## src/rtl/mod_ctrl_reg_loader.sv

```systemverilog
// Control-register loader: writes a captured command descriptor to seven
// consecutive bus registers, reads them back, then launches and supervises one operation.
module mod_ctrl_reg_loader #(
    parameter logic [15:0] BASE_ADDR = 16'h8000,
    parameter logic [15:0] TIMEOUT   = 16'd1000
) (
    input  logic        clk,
    input  logic        rst,
    // Command channel: a descriptor transfers on a rising clk edge where
    // cmdValid and cmdReady are both 1; cmdReady depends only on the FSM state.
    input  logic        cmdValid,
    output logic        cmdReady,
    input  logic [15:0] cmdOffset,
    input  logic [15:0] cmdDest,
    input  logic [15:0] cmdNumOps,
    input  logic [15:0] cmdIndexOffset,
    input  logic [15:0] cmdWeightOffset,
    input  logic [3:0]  cmdCacheCom,
    input  logic [6:0]  cmdControl,
    output logic        busWE,
    output logic [15:0] busAddr,
    output logic [15:0] busWData,
    input  logic [15:0] busRData,
    input  logic        critical,
    output logic        beginOp,
    input  logic        readyForNextOp,
    output logic        done,
    output logic        cfgErr,
    output logic        timeoutErr,
    output logic [2:0]  dbgState
);

    localparam logic [2:0] IDLE      = 3'd0;
    localparam logic [2:0] WRITE     = 3'd1;
    localparam logic [2:0] VERIFY    = 3'd2;
    localparam logic [2:0] ARM       = 3'd3;
    localparam logic [2:0] START     = 3'd4;
    localparam logic [2:0] WAIT_BUSY = 3'd5;
    localparam logic [2:0] WAIT_DONE = 3'd6;
    localparam logic [2:0] FIN       = 3'd7;

    localparam logic [2:0] LAST_IDX = 3'd6;

    logic [2:0]  state;
    logic [2:0]  idx;
    logic [15:0] cnt;
    logic        err;
    logic        tmo;

    logic [15:0] rOffset;
    logic [15:0] rDest;
    logic [15:0] rNumOps;
    logic [3:0]  rCacheCom;
    logic [6:0]  rControl;
    logic [15:0] rIndexOffset;
    logic [15:0] rWeightOffset;

    logic [15:0] fieldVal;
    logic [15:0] rdMasked;
    logic        mismatch;

    // Register order on the bus; narrow fields are zero-extended.
    always_comb begin
        fieldVal = 16'h0000;
        case (idx)
            3'd0:    fieldVal = rOffset;
            3'd1:    fieldVal = rDest;
            3'd2:    fieldVal = rNumOps;
            3'd3:    fieldVal = {12'h000, rCacheCom};
            3'd4:    fieldVal = {9'h000, rControl};
            3'd5:    fieldVal = rIndexOffset;
            3'd6:    fieldVal = rWeightOffset;
            default: fieldVal = 16'h0000;
        endcase
    end

    // Narrow registers may return junk in unimplemented upper bits.
    always_comb begin
        rdMasked = busRData;
        case (idx)
            3'd3:    rdMasked = busRData & 16'h000F;
            3'd4:    rdMasked = busRData & 16'h007F;
            default: rdMasked = busRData;
        endcase
    end

    assign mismatch = (rdMasked != fieldVal);

    always_comb begin
        cmdReady   = (state == IDLE);
        busWE      = (state == WRITE) && !critical;
        busAddr    = BASE_ADDR;
        busWData   = 16'h0000;
        if (state == WRITE) begin
            busAddr  = BASE_ADDR + {13'h0000, idx};
            busWData = fieldVal;
        end else if (state == VERIFY) begin
            busAddr  = BASE_ADDR + {13'h0000, idx};
        end
        beginOp    = (state == START);
        done       = (state == FIN);
        cfgErr     = (state == FIN) && err;
        timeoutErr = (state == FIN) && tmo;
        dbgState   = state;
    end

    always_ff @(posedge clk or posedge rst) begin
        if (rst) begin
            state         <= IDLE;
            idx           <= 3'd0;
            cnt           <= 16'h0000;
            err           <= 1'b0;
            tmo           <= 1'b0;
            rOffset       <= 16'h0000;
            rDest         <= 16'h0000;
            rNumOps       <= 16'h0000;
            rCacheCom     <= 4'h0;
            rControl      <= 7'h00;
            rIndexOffset  <= 16'h0000;
            rWeightOffset <= 16'h0000;
        end else begin
            case (state)
                IDLE: begin
                    if (cmdValid) begin
                        rOffset       <= cmdOffset;
                        rDest         <= cmdDest;
                        rNumOps       <= cmdNumOps;
                        rCacheCom     <= cmdCacheCom;
                        rControl      <= cmdControl;
                        rIndexOffset  <= cmdIndexOffset;
                        rWeightOffset <= cmdWeightOffset;
                        idx           <= 3'd0;
                        state         <= WRITE;
                    end
                end
                WRITE: begin
                    // A busy target drops the write; hold the index and retry.
                    if (!critical) begin
                        if (idx == LAST_IDX) begin
                            idx   <= 3'd0;
                            state <= VERIFY;
                        end else begin
                            idx <= idx + 3'd1;
                        end
                    end
                end
                VERIFY: begin
                    if (mismatch) err <= 1'b1;
                    if (idx == LAST_IDX) begin
                        idx   <= 3'd0;
                        state <= (err || mismatch) ? FIN : ARM;
                    end else begin
                        idx <= idx + 3'd1;
                    end
                end
                ARM: begin
                    if (readyForNextOp) state <= START;
                end
                START: begin
                    cnt   <= 16'h0000;
                    state <= WAIT_BUSY;
                end
                WAIT_BUSY: begin
                    // Target that never drops ready within two cycles finished already.
                    if (!readyForNextOp) begin
                        cnt   <= 16'h0000;
                        state <= WAIT_DONE;
                    end else if (cnt == 16'd1) begin
                        cnt   <= 16'h0000;
                        state <= FIN;
                    end else begin
                        cnt <= cnt + 16'd1;
                    end
                end
                WAIT_DONE: begin
                    if (readyForNextOp) begin
                        state <= FIN;
                    end else if (cnt == TIMEOUT - 16'd1) begin
                        tmo   <= 1'b1;
                        state <= FIN;
                    end else begin
                        cnt <= cnt + 16'd1;
                    end
                end
                FIN: begin
                    err   <= 1'b0;
                    tmo   <= 1'b0;
                    cnt   <= 16'h0000;
                    state <= IDLE;
                end
                default: state <= IDLE;
            endcase
        end
    end

endmodule

```

## config.mk

```make
export PLATFORM = asap7
export DESIGN_NAME = mod_ctrl_reg_loader
export DESIGN_NICKNAME = d
export VERILOG_FILES = /design/src/rtl/mod_ctrl_reg_loader.sv
export SDC_FILE = /design/constraint.sdc
export NUM_CORES = 1
export LEC_CHECK = 0
export BUFFER_PORTS_ARGS = -buffer_cell BUFx2_ASAP7_75t_R
export CAP_MARGIN = 0
export CORE_AREA = 1 1 24.5 15.4
export CORNER = BC
export CTS_BUF_LIST = BUFx2_ASAP7_75t_R BUFx4_ASAP7_75t_R BUFx8_ASAP7_75t_R
export CTS_CLUSTER_SIZE = 12
export DETAILED_ROUTE_END_ITERATION = 8
export DIE_AREA = 0 0 25.5 16.4
export GPL_TIMING_DRIVEN = 0
export PLACE_DENSITY_LB_ADDON = 0.2
export SYNTH_ARGS = -nofsm -noshare
export SYNTH_HDL_FRONTEND = slang
export SYNTH_SLANG_ARGS = --single-unit
```

## constraint.sdc

```tcl
# times in ps, capacitances in fF
create_clock -name clk -period 340 [get_ports clk]
set_input_delay 17 -clock clk [delete_from_list [all_inputs] [get_ports clk]]
set_output_delay 17 -clock clk [all_outputs]
set_load 1 [all_outputs]
```

## asap7_excerpts/config.mk

```make
# From asap7/config.mk (excerpt)
# A value set with ?= is a default, which the design's own settings replace.
export DONT_USE_CELLS          = *x1p*_ASAP7* *xp*_ASAP7*
export DONT_USE_CELLS          += SDF* ICG*
export IO_PLACER_H             ?= M4
export IO_PLACER_V             ?= M5
export PLACE_DENSITY ?= 0.60
export MIN_ROUTING_LAYER       ?= M2
export MIN_CLK_ROUTING_LAYER   ?= M4
export MAX_ROUTING_LAYER       ?= M7
```

## asap7_excerpts/tech.lef

```lef
# From asap7/lef/asap7_tech_1x_201209.lef (excerpt)
LAYER M2
  TYPE ROUTING ;
  DIRECTION HORIZONTAL ;
  WIDTH 0.018 ;
  PITCH 0.045 0.036 ;
END M2
LAYER M3
  TYPE ROUTING ;
  DIRECTION VERTICAL ;
  PITCH 0.036 ;
  WIDTH 0.018 ;
END M3
LAYER M4
  TYPE ROUTING ;
  DIRECTION HORIZONTAL ;
  PITCH 0.048 ;
  WIDTH 0.024 ;
END M4
LAYER M5
  TYPE ROUTING ;
  DIRECTION VERTICAL ;
  PITCH 0.048 ;
  WIDTH 0.024 ;
END M5
LAYER M6
  TYPE ROUTING ;
  DIRECTION HORIZONTAL ;
  PITCH 0.064 ;
  WIDTH 0.032 ;
END M6
LAYER M7
  TYPE ROUTING ;
  DIRECTION VERTICAL ;
  PITCH 0.064 ;
  WIDTH 0.032 ;
  TYPE ROUTING ;
  DIRECTION VERTICAL ;
END M7
# From asap7/lef/asap7sc7p5t_28_R_1x_220121a.lef (excerpt)
SITE asap7sc7p5t
  CLASS CORE ;
  SIZE 0.054 BY 0.270 ;
END asap7sc7p5t
```

## asap7_excerpts/setRC.tcl

```tcl
# From asap7/setRC.tcl (excerpt)
# Resistance in kohm and capacitance in fF, per um of wire. Final timing uses extracted values instead.
set_layer_rc -layer M2 -resistance 4.62311E-02 -capacitance 1.84542E-01
set_layer_rc -layer M3 -resistance 3.63251E-02 -capacitance 1.53955E-01
set_layer_rc -layer M4 -resistance 2.03083E-02 -capacitance 1.89434E-01
set_layer_rc -layer M5 -resistance 1.93005E-02 -capacitance 1.71593E-01
set_layer_rc -layer M6 -resistance 1.18619E-02 -capacitance 1.76146E-01
set_layer_rc -layer M7 -resistance 1.25311E-02 -capacitance 1.47030E-01
set_wire_rc -signal -resistance 3.23151E-02 -capacitance 1.73323E-01
set_wire_rc -clock -resistance 5.13971E-02 -capacitance 1.44549E-01
```

## asap7_excerpts/cells.lib

```liberty
/* Excerpt of the cell library that the flow read, with its values unchanged. It holds, for a
   selection of cell families, the type with the most instances after synthesis of the first run. It
   also covers part of the worst setup path after layout of the first run. Some of that path's arcs
   have their delay table, in full. All files have the units and conditions of the first. Everything
   else is left out. */
/* asap7/lib/NLDM/asap7sc7p5t_AO_RVT_FF_nldm_211120.lib.gz */
library (asap7sc7p5t_AO_RVT_FF_nldm_211120) {
  delay_model : table_lookup;
  capacitive_load_unit (1,ff);
  leakage_power_unit : "1pW";
  time_unit : "1ps";
  voltage_unit : "1V";
  nom_temperature : 0;
  nom_voltage : 0.77;
  operating_conditions (PVT_0P77V_0C) {
    process : 1;
    temperature : 0;
    voltage : 0.77;
  }
  cell (AO21x1_ASAP7_75t_R) {
    area : 0.08748;
    leakage_power () {
      value : 82.0151;
    }
    pin (Y) {
      direction : output;
      function : "(A1 * A2) + (B)";
    }
    pin (A1) {
      direction : input;
      capacitance : 0.620008;
    }
    pin (A2) {
      direction : input;
      capacitance : 0.634173;
    }
    pin (B) {
      direction : input;
      capacitance : 0.634463;
    }
  }
}
/* asap7/lib/NLDM/asap7sc7p5t_INVBUF_RVT_FF_nldm_220122.lib.gz */
library (asap7sc7p5t_INVBUF_RVT_FF_nldm_211120) {
  cell (BUFx2_ASAP7_75t_R) {
    area : 0.0729;
    leakage_power () {
      value : 86.9786;
    }
    pin (Y) {
      direction : output;
      function : "A";
    }
    pin (A) {
      direction : input;
      capacitance : 0.577042;
    }
  }
}
/* asap7/lib/NLDM/asap7sc7p5t_OA_RVT_FF_nldm_211120.lib.gz */
library (asap7sc7p5t_OA_RVT_FF_nldm_211120) {
  cell (OA21x2_ASAP7_75t_R) {
    area : 0.10206;
    leakage_power () {
      value : 118.393;
    }
    pin (Y) {
      direction : output;
      function : "(A1 * B) + (A2 * B)";
    }
    pin (A1) {
      direction : input;
      capacitance : 0.618357;
    }
    pin (A2) {
      direction : input;
      capacitance : 0.64849;
    }
    pin (B) {
      direction : input;
      capacitance : 0.636321;
    }
  }
}
/* asap7/lib/NLDM/asap7sc7p5t_SIMPLE_RVT_FF_nldm_211120.lib.gz */
library (asap7sc7p5t_SIMPLE_RVT_FF_nldm_250407) {
  lu_table_template (delay_template_7x7) {
    variable_1 : input_net_transition;
    variable_2 : total_output_net_capacitance;
  }
  cell (NAND2x1_ASAP7_75t_R) {
    area : 0.08748;
    cell_leakage_power : 73.0228;
    leakage_power () {
      value : 73.0228;
    }
    pin (Y) {
      direction : output;
      function : "(!A) + (!B)";
    }
    pin (A) {
      direction : input;
      capacitance : 1.07898;
    }
    pin (B) {
      direction : input;
      capacitance : 1.08055;
    }
  }
  cell (OR5x1_ASAP7_75t_R) {
    area : 0.11664;
    pin (Y) {
      direction : output;
      function : "(A) + (B) + (C) + (D) + (E)";
      timing () {
        related_pin : "C";
        timing_sense : positive_unate;
        timing_type : combinational;
        cell_fall (delay_template_7x7) {
          index_1 ("5, 10, 20, 40, 80, 160, 320");
          index_2 ("0.72, 1.44, 2.88, 5.76, 11.52, 23.04, 46.08");
          values ( \
            "29.7342, 32.9143, 38.0693, 46.563, 61.2939, 88.5743, 141.993", \
            "30.6795, 33.8577, 39.0094, 47.5047, 62.2355, 89.54, 142.947", \
            "32.4741, 35.6496, 40.7989, 49.2955, 64.0319, 91.3211, 144.733", \
            "35.7405, 38.9704, 44.1566, 52.6885, 67.4474, 94.7496, 148.139", \
            "40.6715, 43.9765, 49.3429, 58.0988, 73.124, 100.549, 154.001", \
            "48.8954, 52.3934, 57.9426, 66.8773, 82.0493, 109.69, 163.447", \
            "62.9215, 66.7393, 72.7266, 82.1166, 97.534, 125.382, 179.063" \
          );
        }
      }
    }
    pin (A) {
      direction : input;
      capacitance : 0.56734;
    }
    pin (B) {
      direction : input;
      capacitance : 0.522478;
    }
    pin (C) {
      direction : input;
      capacitance : 0.520474;
    }
    pin (D) {
      direction : input;
      capacitance : 0.52088;
    }
    pin (E) {
      direction : input;
      capacitance : 0.561649;
    }
  }
}
/* asap7/lib/NLDM/asap7sc7p5t_SEQ_RVT_FF_nldm_220123.lib */
library (asap7sc7p5t_SEQ_RVT_FF_nldm_220123) {
  lu_table_template (delay_template_7x7) {
    variable_1 : input_net_transition;
    variable_2 : total_output_net_capacitance;
  }
  cell (DFFASRHQNx1_ASAP7_75t_R) {
    area : 0.37908;
    leakage_power () {
      value : 190.671;
    }
    pin (QN) {
      direction : output;
      function : "IQN";
      timing () {
        related_pin : "CLK";
        timing_sense : non_unate;
        timing_type : rising_edge;
        cell_fall (delay_template_7x7) {
          index_1 ("5, 10, 20, 40, 80, 160, 320");
          index_2 ("0.72, 1.44, 2.88, 5.76, 11.52, 23.04, 46.08");
          values ( \
            "36.5224, 40.4407, 46.7566, 56.3899, 71.9257, 99.6584, 153.253", \
            "38.0546, 41.9779, 48.2945, 57.9249, 73.4601, 101.169, 154.744", \
            "40.8568, 44.7739, 51.0991, 60.73, 76.2625, 103.966, 157.508", \
            "45.0069, 48.9207, 55.2367, 64.8754, 80.4174, 108.155, 161.747", \
            "50.5199, 54.4289, 60.7485, 70.3828, 85.9414, 113.695, 167.257", \
            "57.7569, 61.6462, 67.9493, 77.5765, 93.1119, 120.851, 174.49", \
            "66.8251, 70.6945, 76.9778, 86.5942, 102.135, 129.85, 183.41" \
          );
        }
      }
    }
    pin (CLK) {
      direction : input;
      capacitance : 0.503152;
    }
    pin (D) {
      direction : input;
      capacitance : 0.623429;
    }
    pin (RESETN) {
      direction : input;
      capacitance : 0.802909;
    }
    pin (SETN) {
      direction : input;
      capacitance : 1.16446;
    }
    ff (IQN,IQNN) {
      clear : "!SETN";
      clocked_on : "CLK";
      next_state : "!D";
      preset : "!RESETN";
    }
  }
}
```

[After elaboration in Yosys (flattened, before gate mapping)]
Index checks and enable logic that the tools add are counted.
Word-level totals
  output and inout bits: 41
  register bits after elaboration: 115
Operators by class
  add/sub/neg operators: 3
  reductions and logical operators: 18
  mux-type cells: 30
  equality and inequality tests: 27
Operators with widths (count)
  2-to-1 mux 16 bit: 7
  one-hot mux 16 bit (7 select lines): 1
  one-hot mux 16 bit (3 select lines): 1
  2-to-1 mux 3 bit: 13
  one-hot mux 16 bit (2 select lines): 1
  one-hot mux 3 bit (8 select lines): 1
  == test 3 bit (second input constant): 7
  adder 16 x 1 -> 16 bit (second input constant): 1
  adder 16 x 3 -> 16 bit (first input constant): 1
  == test 16 x 1 -> 1 bit (second input constant): 1
  == test 16 x 10 -> 1 bit (second input constant): 1
  != test 16 bit: 1
  != test 2 bit (second input constant): 7
  == test 3 x 2 -> 1 bit (second input constant): 4
  one-hot mux 3 bit (3 select lines): 1
  AND reduction 3 bit: 3
  AND reduction 7 bit: 1
  == test 3 x 1 -> 1 bit (second input constant): 2
  zero test 3 bit: 2
  != test 3 bit (second input constant): 2
  nonzero test 3 bit: 2
  != test 2 x 1 -> 1 bit (second input constant): 2
  one-hot mux 1 bit (2 select lines): 2
  AND reduction 2 bit: 2
  other kinds (7): 12

[Logic depth before layout (Yosys ltp)]
Gate-level depths: netlist of the first run.
  depth after elaboration: 7
  gate-level depth with buffers: 10
  gate-level depth less buffers: 8

[Worst setup path before layout of the first run]
Ideal clock, no wire load.
  path type: register to register
  start point: reg cnt[2]
  end point: reg cnt[14]
  slack: 59.9 ps
  arrival time: 265.6 ps
  cell stages (with the launch flop): 8
  clock period less this slack: 280.1 ps
  path buffers: 0
  data required time: 325.4 ps
  cells stage by stage: DFFASRHQNx1 > OR5x1 > OR3x1 > OR3x1 > OR5x1 > OR3x1 > XOR2x2 > AND2x4
Between the ends
  longest elaborated chain between the ends: 4
  elaborated cells between the ends (all ways): 10
  classes of those cells: 1 x add/sub; 3 x eq/ne; 5 x mux; 1 x reduce/logical
Ends and longest elaborated chain
  from (decl): RTL line 46  | logic [15:0] cnt;
  from (signal assigned): RTL line 172  | cnt <= cnt + 16'd1;
  from (signal assigned): RTL line 182  | cnt <= cnt + 16'd1;
  adder 16 x 1 -> 16 bit / == test 16 x 1 -> 1 bit (equally long branches): RTL line 172, 182, 168
  2-to-1 mux 16 bit, on equally long branches: RTL line 168, 178
  2-to-1 mux 16 bit, on equally long branches: RTL line 165, 176
  one-hot mux 16 bit (3 select lines): RTL line 122  | case (state)
Several ways; a longest one is shown, not always the timed one. The select of a mux whose other input is x is not followed.
A chain may end at the register's enable or synchronous reset.

[Final worst setup path of the first run]
Same ends and word-level chain as after synthesis.

[Cells and area after synthesis of the first run, for the excerpt's cell types]
Instances and area
  DFFASRHQNx1: count 115, area of all instances 43.594 um^2
  OA21x2: count 96, area of all instances 9.798 um^2
  NAND2x1: count 93, area of all instances 8.136 um^2
  AO21x1: count 45, area of all instances 3.937 um^2
  BUFx2: count 45, area of all instances 3.280 um^2
  OR5x1: count 4, area of all instances 0.467 um^2
  types not in the excerpt (43): count 288, area of all instances 29.218 um^2
  all cells: count 686, area of all instances 98.430 um^2

[Cell delays on the worst setup path of the routed design of the first run]
With extracted wires. A load is pins plus wire; the timer also models wire resistance, so a delay can differ from the table's value at that load.
Launch
  path type: register to register
  clock arrival at the launching flip-flop: 46.6 ps
Arcs
  DFFASRHQNx1: pins CLK->QN, edge in and out rise->fall, wire delay to the input 0.0 ps, input slew 11.1 ps, load capacitance 5.66 fF, cell delay 57.6 ps
  OR5x1: pins C->Y, edge in and out fall->fall, wire delay to the input 0.7 ps, input slew 41.4 ps, load capacitance 3.27 fF, cell delay 45.3 ps
  OR3x1: pins C->Y, edge in and out fall->fall, wire delay to the input 0.6 ps, input slew 25.7 ps, load capacitance 2.18 fF, cell delay 27.8 ps
  OR3x1: pins C->Y, edge in and out fall->fall, wire delay to the input 0.2 ps, input slew 16.8 ps, load capacitance 3.63 fF, cell delay 30.4 ps
  OR5x1: pins E->Y, edge in and out fall->fall, wire delay to the input 0.3 ps, input slew 24.2 ps, load capacitance 3.81 fF, cell delay 45.2 ps
  OR3x1: pins C->Y, edge in and out fall->fall, wire delay to the input 0.4 ps, input slew 28.7 ps, load capacitance 3.93 fF, cell delay 32.8 ps
  XOR2x2: pins B->Y, edge in and out fall->rise, wire delay to the input 0.6 ps, input slew 25.7 ps, load capacitance 1.35 fF, cell delay 29.4 ps
  AND2x4: pins B->Y, edge in and out rise->rise, wire delay to the input 0.1 ps, input slew 8.9 ps, load capacitance 0.67 fF, cell delay 13.3 ps
At the end point
  arrival time: 331.3 ps
  data required time: 373.6 ps
  slack: 42.3 ps

==> metrics.yaml, run 1 <==
globalRoute.totalOverflow: 0
die_area_um2: 418
coreArea_um2: 335
ir_drop_uv: 4850
rsz0062_at_grt: "no"
vias: 8681
die_h_um: 16.4
cp_slowest_cell: "DFFASRHQNx1"
cts-resized-gates: 0
gp_congestion: 0.591
layoutNonFillerInstCount: 1276
worst_pin_slew_ps: 123
synth_commonest_cells: "DFFASRHQNx1 (115), OA21x2 (96), NAND2x1 (93)"
clk_path_buf_depth: 2
rows: 53
synth_area_um2: 98.4
path_class: "flip-flop to flip-flop"
area_delta_synth_final_pct: 37.9
dpl.hpwl_um: 2370
path_clk_slew_ps: 11
synth.most_common_cell: "DFFASRHQNx1"
status: "complete, no violations"
start_util: 0.293
busiest_layer: "M2"
period_share: 0.876
n_fill_cell: 1788
startpoint_type: "flip-flop"
grtUsagem4: 0.0328
fin_ws_ps: 42.3
synth_ff_type: "DFFASRHQNx1"
io_buffers: 139
drt_iter0_drc: 198
grt_start_max_net_pins: 55
final_nets: 1269
grt_use_m3: 0.154
pre_cts_ws_ps: 46.4
hp-class: "input port to flip-flop"
first_pass_iters: 4
yosys_warnings: 1
cts_sinks: 115
synth_top_area_share: 0.443
die_w_um: 25.5
power_mw: 3.23
antenna_left: 0
yosysTopAreaCell: "DFFASRHQNx1"
ys_seq_area_frac: 0.443
power_density_nw_per_um2: 23800
slew_viol_final: 0
grt_util_all_layers: 0.0895
wirelength_um: 3050
ys_ff_latch: 115
grt_pass1_vias: 7954
timing.fmax_mhz: 3360
relSlewSlack: 0.616
slowest_delay_ps: 58
drcViolationCount: 0
clk_latency_ps: 50
crit_fanout: 6
grt_pass1_wl_um: 4450
syn_inst: 686
avgSynthCellArea_um2: 0.143
layout_min_cycle_time_ps: 298
cts_root_buffer: "BUFx8"
place_inst: 1059
worstPathArrival_ps: 331
globalRoutem2Util: 0.233
setup_viol: 0
wl_per_cell_um: 2.39
antenna_cells: 0
hold_violations: 0
tritoncts: "done"
setup-tns-final_ps: 0
worst_setup_path_end_kind: "flip-flop"
worstPathRequired_ps: 374
cpMostUsedCell: "OR3x1"
num_io_pins: 153
routed_via_density: 6.80
drive_above_1_share: 0.512
cts_buffers: 17
htreeDepth: 4
p_leak_nw: 72.6
synthTopCellsByArea: "DFFASRHQNx1 (44%), OA21x2 (10%), NAND2x1 (8.3%), AO21x1 (4.0%), OR3x1 (3.6%)"
async_reset_ff_frac: 1.00
path_cells: "OR5x1 > OR3x1 > OR3x1 > OR5x1 > OR3x1 > XOR2x2 > AND2x4"
synth_cell_type_count: 49
finClkSkew_ps: 4.75
max_cap_viol_count: 0
[timing repair]
action / CTS / global route
setup buffers: 0 / 0
endpoints found under the setup margin: 0 / 0
hold endpoints to repair: 107 / 0
hold buffers: 185 / 0
[through the flow]
stage	util	cell area, um2	hold WS [ps]
floorplan	-	104	18.5
global placement	0.349	117	33.0
detailed placement	0.351	118	27.0
CTS	0.405	136	0.706
global route	0.405	136	1.73
finish	0.405	136	4.33
[layout by cell type, fill, tap and decap left out, types with 6 or more instances in the layout]
master	n
AND4x1	6
NAND2x1	93
TIELOx1	12
OAI21x1	11
INVx3	6
DFFASRHQNx1	115
AOI21x1	12
XNOR2x2	6
BUFx6f	7
AND2x2	31
AO21x1	45
INVx1	42
NOR2x1	22
AND3x1	19
OR4x1	8
OA222x2	7
BUFx8	21
BUFx2	371
OR3x1	40
TIEHIx1	116
OA22x2	6
OA21x2	96
OA211x2	12
[critical path, delay by kind of cell (launching register included)]
kind,cells,cell delay (ps)
xor+xnor,1,29
simple gates,6,195
flops,1,58
[power breakdown]
group,switching [mW],internal [mW],total (mW)
clock,0.218,0.296,0.514
combinational,0.836,0.912,1.75
sequential,0.156,0.813,0.969
total,1.21,2.02,3.23
[kinds of logic after synthesis]
group                  count (synthesis)  synth area share
AO/OA/AOI/OAI                        212             0.240
XOR/XNOR                              14            0.0233
buffers and inverters                104            0.0704
flip-flops                           115             0.443
other                                  2          0.000889
AND/OR/NAND/NOR                      239             0.223
[state kept, by name (all words and copies together) (netlist names)]
signal,flops
rControl,7
rDest,16
rIndexOffset,16
rCacheCom,4
rNumOps,16
rOffset,16
rWeightOffset,16
tmo,1
idx,3
dbgState,3
cnt,16
err,1
[layout make-up]
cell class | count | area (um2) | share of cell area
multi-input combinational | 465 | 47.8 | 0.352
sequential | 115 | 43.6 | 0.321
timing repair buffer | 326 | 24.3 | 0.179
tie | 128 | 5.60 | 0.0412
buffer | 57 | 4.77 | 0.0351
clock buffer | 23 | 3.82 | 0.0281
tap | 106 | 3.09 | 0.0228
inverter | 47 | 2.19 | 0.0161
clock inverter | 9 | 0.642 | 0.00472
[worst paths after layout]
check                                            to  slack (ps)  cells past startpoint               startpoint
max                             cnt[14]$_DFFE_PP0P_          42                      7       cnt[2]$_DFFE_PP0P_
min                          rNumOps[2]$_DFFE_PP0P_           4                      4             cmdNumOps[2]
max reg2reg                     cnt[14]$_DFFE_PP0P_          42                      7       cnt[2]$_DFFE_PP0P_
min reg2reg                 rOffset[11]$_DFFE_PP0P_          40                      1  rOffset[11]$_DFFE_PP0P_
max in group asynchronous    rOffset[6]$_DFFE_PP0P_         250                      6                      rst
min in group asynchronous  rCacheCom[0]$_DFFE_PP0P_           4                      5                      rst
[routing by layer]
layer | wire length (um) | part of all wire
M6 | 0 | 0
M4 | 308 | 0.10
M7 | 0 | 0
M2 | 1370 | 0.45
M3 | 1270 | 0.41
M5 | 111 | 0.036
Power figures use the tool's default switching activity.
==> run 2: changes to the inputs <==
==> constraint.sdc (replaced) <==
# times in ps, capacitances in fF
create_clock -name clk -period 340 [get_ports clk]
set_input_delay 68 -clock clk [delete_from_list [all_inputs] [get_ports clk]]
set_output_delay 68 -clock clk [all_outputs]
set_load 1 [all_outputs]
==> metrics.yaml, run 2 (synthesized netlist as in run 1, its figures left out) <==
startpoint: "idx[2]$_DFFE_PP0P_"
cts-resized-gates: 0
grt_pass1_vias: 7069
globalRoute.totalOverflow: 0
num_io_pins: 153
die_w_um: 25.5
wl_per_cell_um: 2.75
final_nets: 1084
relSlewSlack: 0.650
finClkSkew_ps: 4.88
hold_buffers: 0
startpoint_type: "flip-flop"
hp-class: "input port to asynchronous set/reset pin"
grt_pass1_wl_um: 4270
n_fill_cell: 1723
start_util: 0.293
drive_above_1_share: 0.420
cp_slowest_cell: "DFFASRHQNx1"
power_mw: 3.18
p_leak_nw: 64.5
worstPathRequired_ps: 272
path_clk_slew_ps: 12
layout_commonest_cell: "BUFx2"
gp_congestion: 0.591
rsz0062_at_grt: "no"
max_cap_viol_count: 0
path_class: "flip-flop to output pin"
clk_path_buf_depth: 2
grt_start_max_net_pins: 55
power_density_nw_per_um2: 26000
layout_min_cycle_time_ps: 328
htreeDepth: 4
crit_family: "compound AO/OA/AOI/OAI gates"
cts_sinks: 115
reg2reg_slack_ps: 42
path_cells: "BUFx6f > INVx2 > BUFx4f > NAND2x1 > OA222x2 > OA211x2 > NOR2x1 > BUFx2"
multi_input_area_um2: 47.8
die_h_um: 16.4
crit_fanout: 10
cts_root_buffer: "BUFx8"
dpl.hpwl_um: 2370
status: "complete, no violations"
slowest_delay_ps: 42
timing.rr.end: "cnt[14]$_DFFE_PP0P_"
tritoncts: "done"
antenna_left: 0
drcViolationCount: 0
wirelength_um: 3000
timing.fmax_mhz: 3050
worst_setup_path_end_kind: "output pin"
setup_viol: 0
vias: 7960
die_area_um2: 418
antenna_cells: 0
crit_end: "busWData[0]"
worstPathArrival_ps: 260
rr_worst_depth: 8
ir_drop_uv: 4890
slew_viol_final: 0
worst_pin_slew_ps: 112
clk_latency_ps: 49
path_buf_inv: 4
r2r-start: "cnt[7]$_DFFE_PP0P_"
area_delta_synth_final_pct: 24.2
cp.depth: 8
first_pass_iters: 4
seq_area_um2: 43.6
rows: 53
layoutNonFillerInstCount: 1091
hold_violations: 0
most-common-layout-cells: "BUFx2 (186), TIEHIx1 (116), DFFASRHQNx1 (115)"
cts_buffers: 17
postCtsSetupRepairBufs: 0
drt_iter0_drc: 216
coreArea_um2: 335
grt_util_all_layers: 0.0877
io_buffers: 139
place_inst: 1059
period_share: 0.965
routed_via_density: 7.30
[run 2: cell types whose count changed in the layout (fill, tap and decap cells not counted)]
cell	before	now
BUFx2	371	186
[run 2: worst reg2reg max path, delay by kind of cell, from the launching register on]
kind                      cells  stage delay, ps
AOI/OAI and AO/OA             1              26
xor gates and xnor gates      1              30
DFF                           1              57
and+or+nand+nor               6             169
[run 2: layer usage]
layer | vias up | track usage | routed length, um
M7 | - | 0 | 0
M6 | 0 | 0 | 0
M5 | 0 | 0.0252 | 127
M4 | 125 | 0.0345 | 302
M3 | 574 | 0.145 | 1210
M2 | 4454 | 0.230 | 1360
M1 | 2807 | - | -
[run 2: through the flow]
| stage | hold WS (ps) | cell area [um2] | worst slack, ps | setup TNS, ps | utilization |
|---|---|---|---|---|---|
| after floorplan | 37.2 | 104 | 59.2 | 0 | - |
| after global placement | 39.4 | 117 | -43.5 | -3472 | 0.349 |
| after detailed placement | 39.8 | 118 | 43.8 | 0 | 0.351 |
| after CTS | 24.3 | 122 | 12.7 | 0 | 0.365 |
| after global routing | 25.7 | 122 | 0.382 | 0 | 0.365 |
| final | 26.2 | 122 | 12.0 | 0 | 0.365 |
[run 2: how the worst min path moves through the flow]
stage / endpoint / from / cells after the start / slack, ps
after global routing: rNumOps[2]$_DFFE_PP0P_ / rst / 2 / 26
final: rNumOps[2]$_DFFE_PP0P_ / rst / 2 / 26
after floorplan: rNumOps[10]$_DFFE_PP0P_ / rNumOps[10]$_DFFE_PP0P_ / 1 / 37
after CTS: rNumOps[3]$_DFFE_PP0P_ / rst / 2 / 24
after detailed placement: rOffset[11]$_DFFE_PP0P_ / rOffset[11]$_DFFE_PP0P_ / 1 / 40
after global placement: rOffset[11]$_DFFE_PP0P_ / rOffset[11]$_DFFE_PP0P_ / 1 / 39
[run 2: report_power, final]
| group | total, mW | internal, mW | leakage (nW) | switching (mW) |
|---|---|---|---|---|
| sequential | 0.969 | 0.813 | 13.8 | 0.156 |
| clock | 0.513 | 0.296 | 3.71 | 0.216 |
| combinational | 1.70 | 0.877 | 47.0 | 0.826 |
| total | 3.18 | 1.99 | 64.5 | 1.20 |
[run 2: area by class of cell]
class	instances	share of cell area
Multi-Input combinational cell	465	0.391
Sequential cell	115	0.356
Timing Repair Buffer	141	0.0881
Tie cell	128	0.0458
Buffer	57	0.0390
Clock buffer	23	0.0312
Tap cell	106	0.0253
Inverter	47	0.0179
Clock inverter	9	0.00525
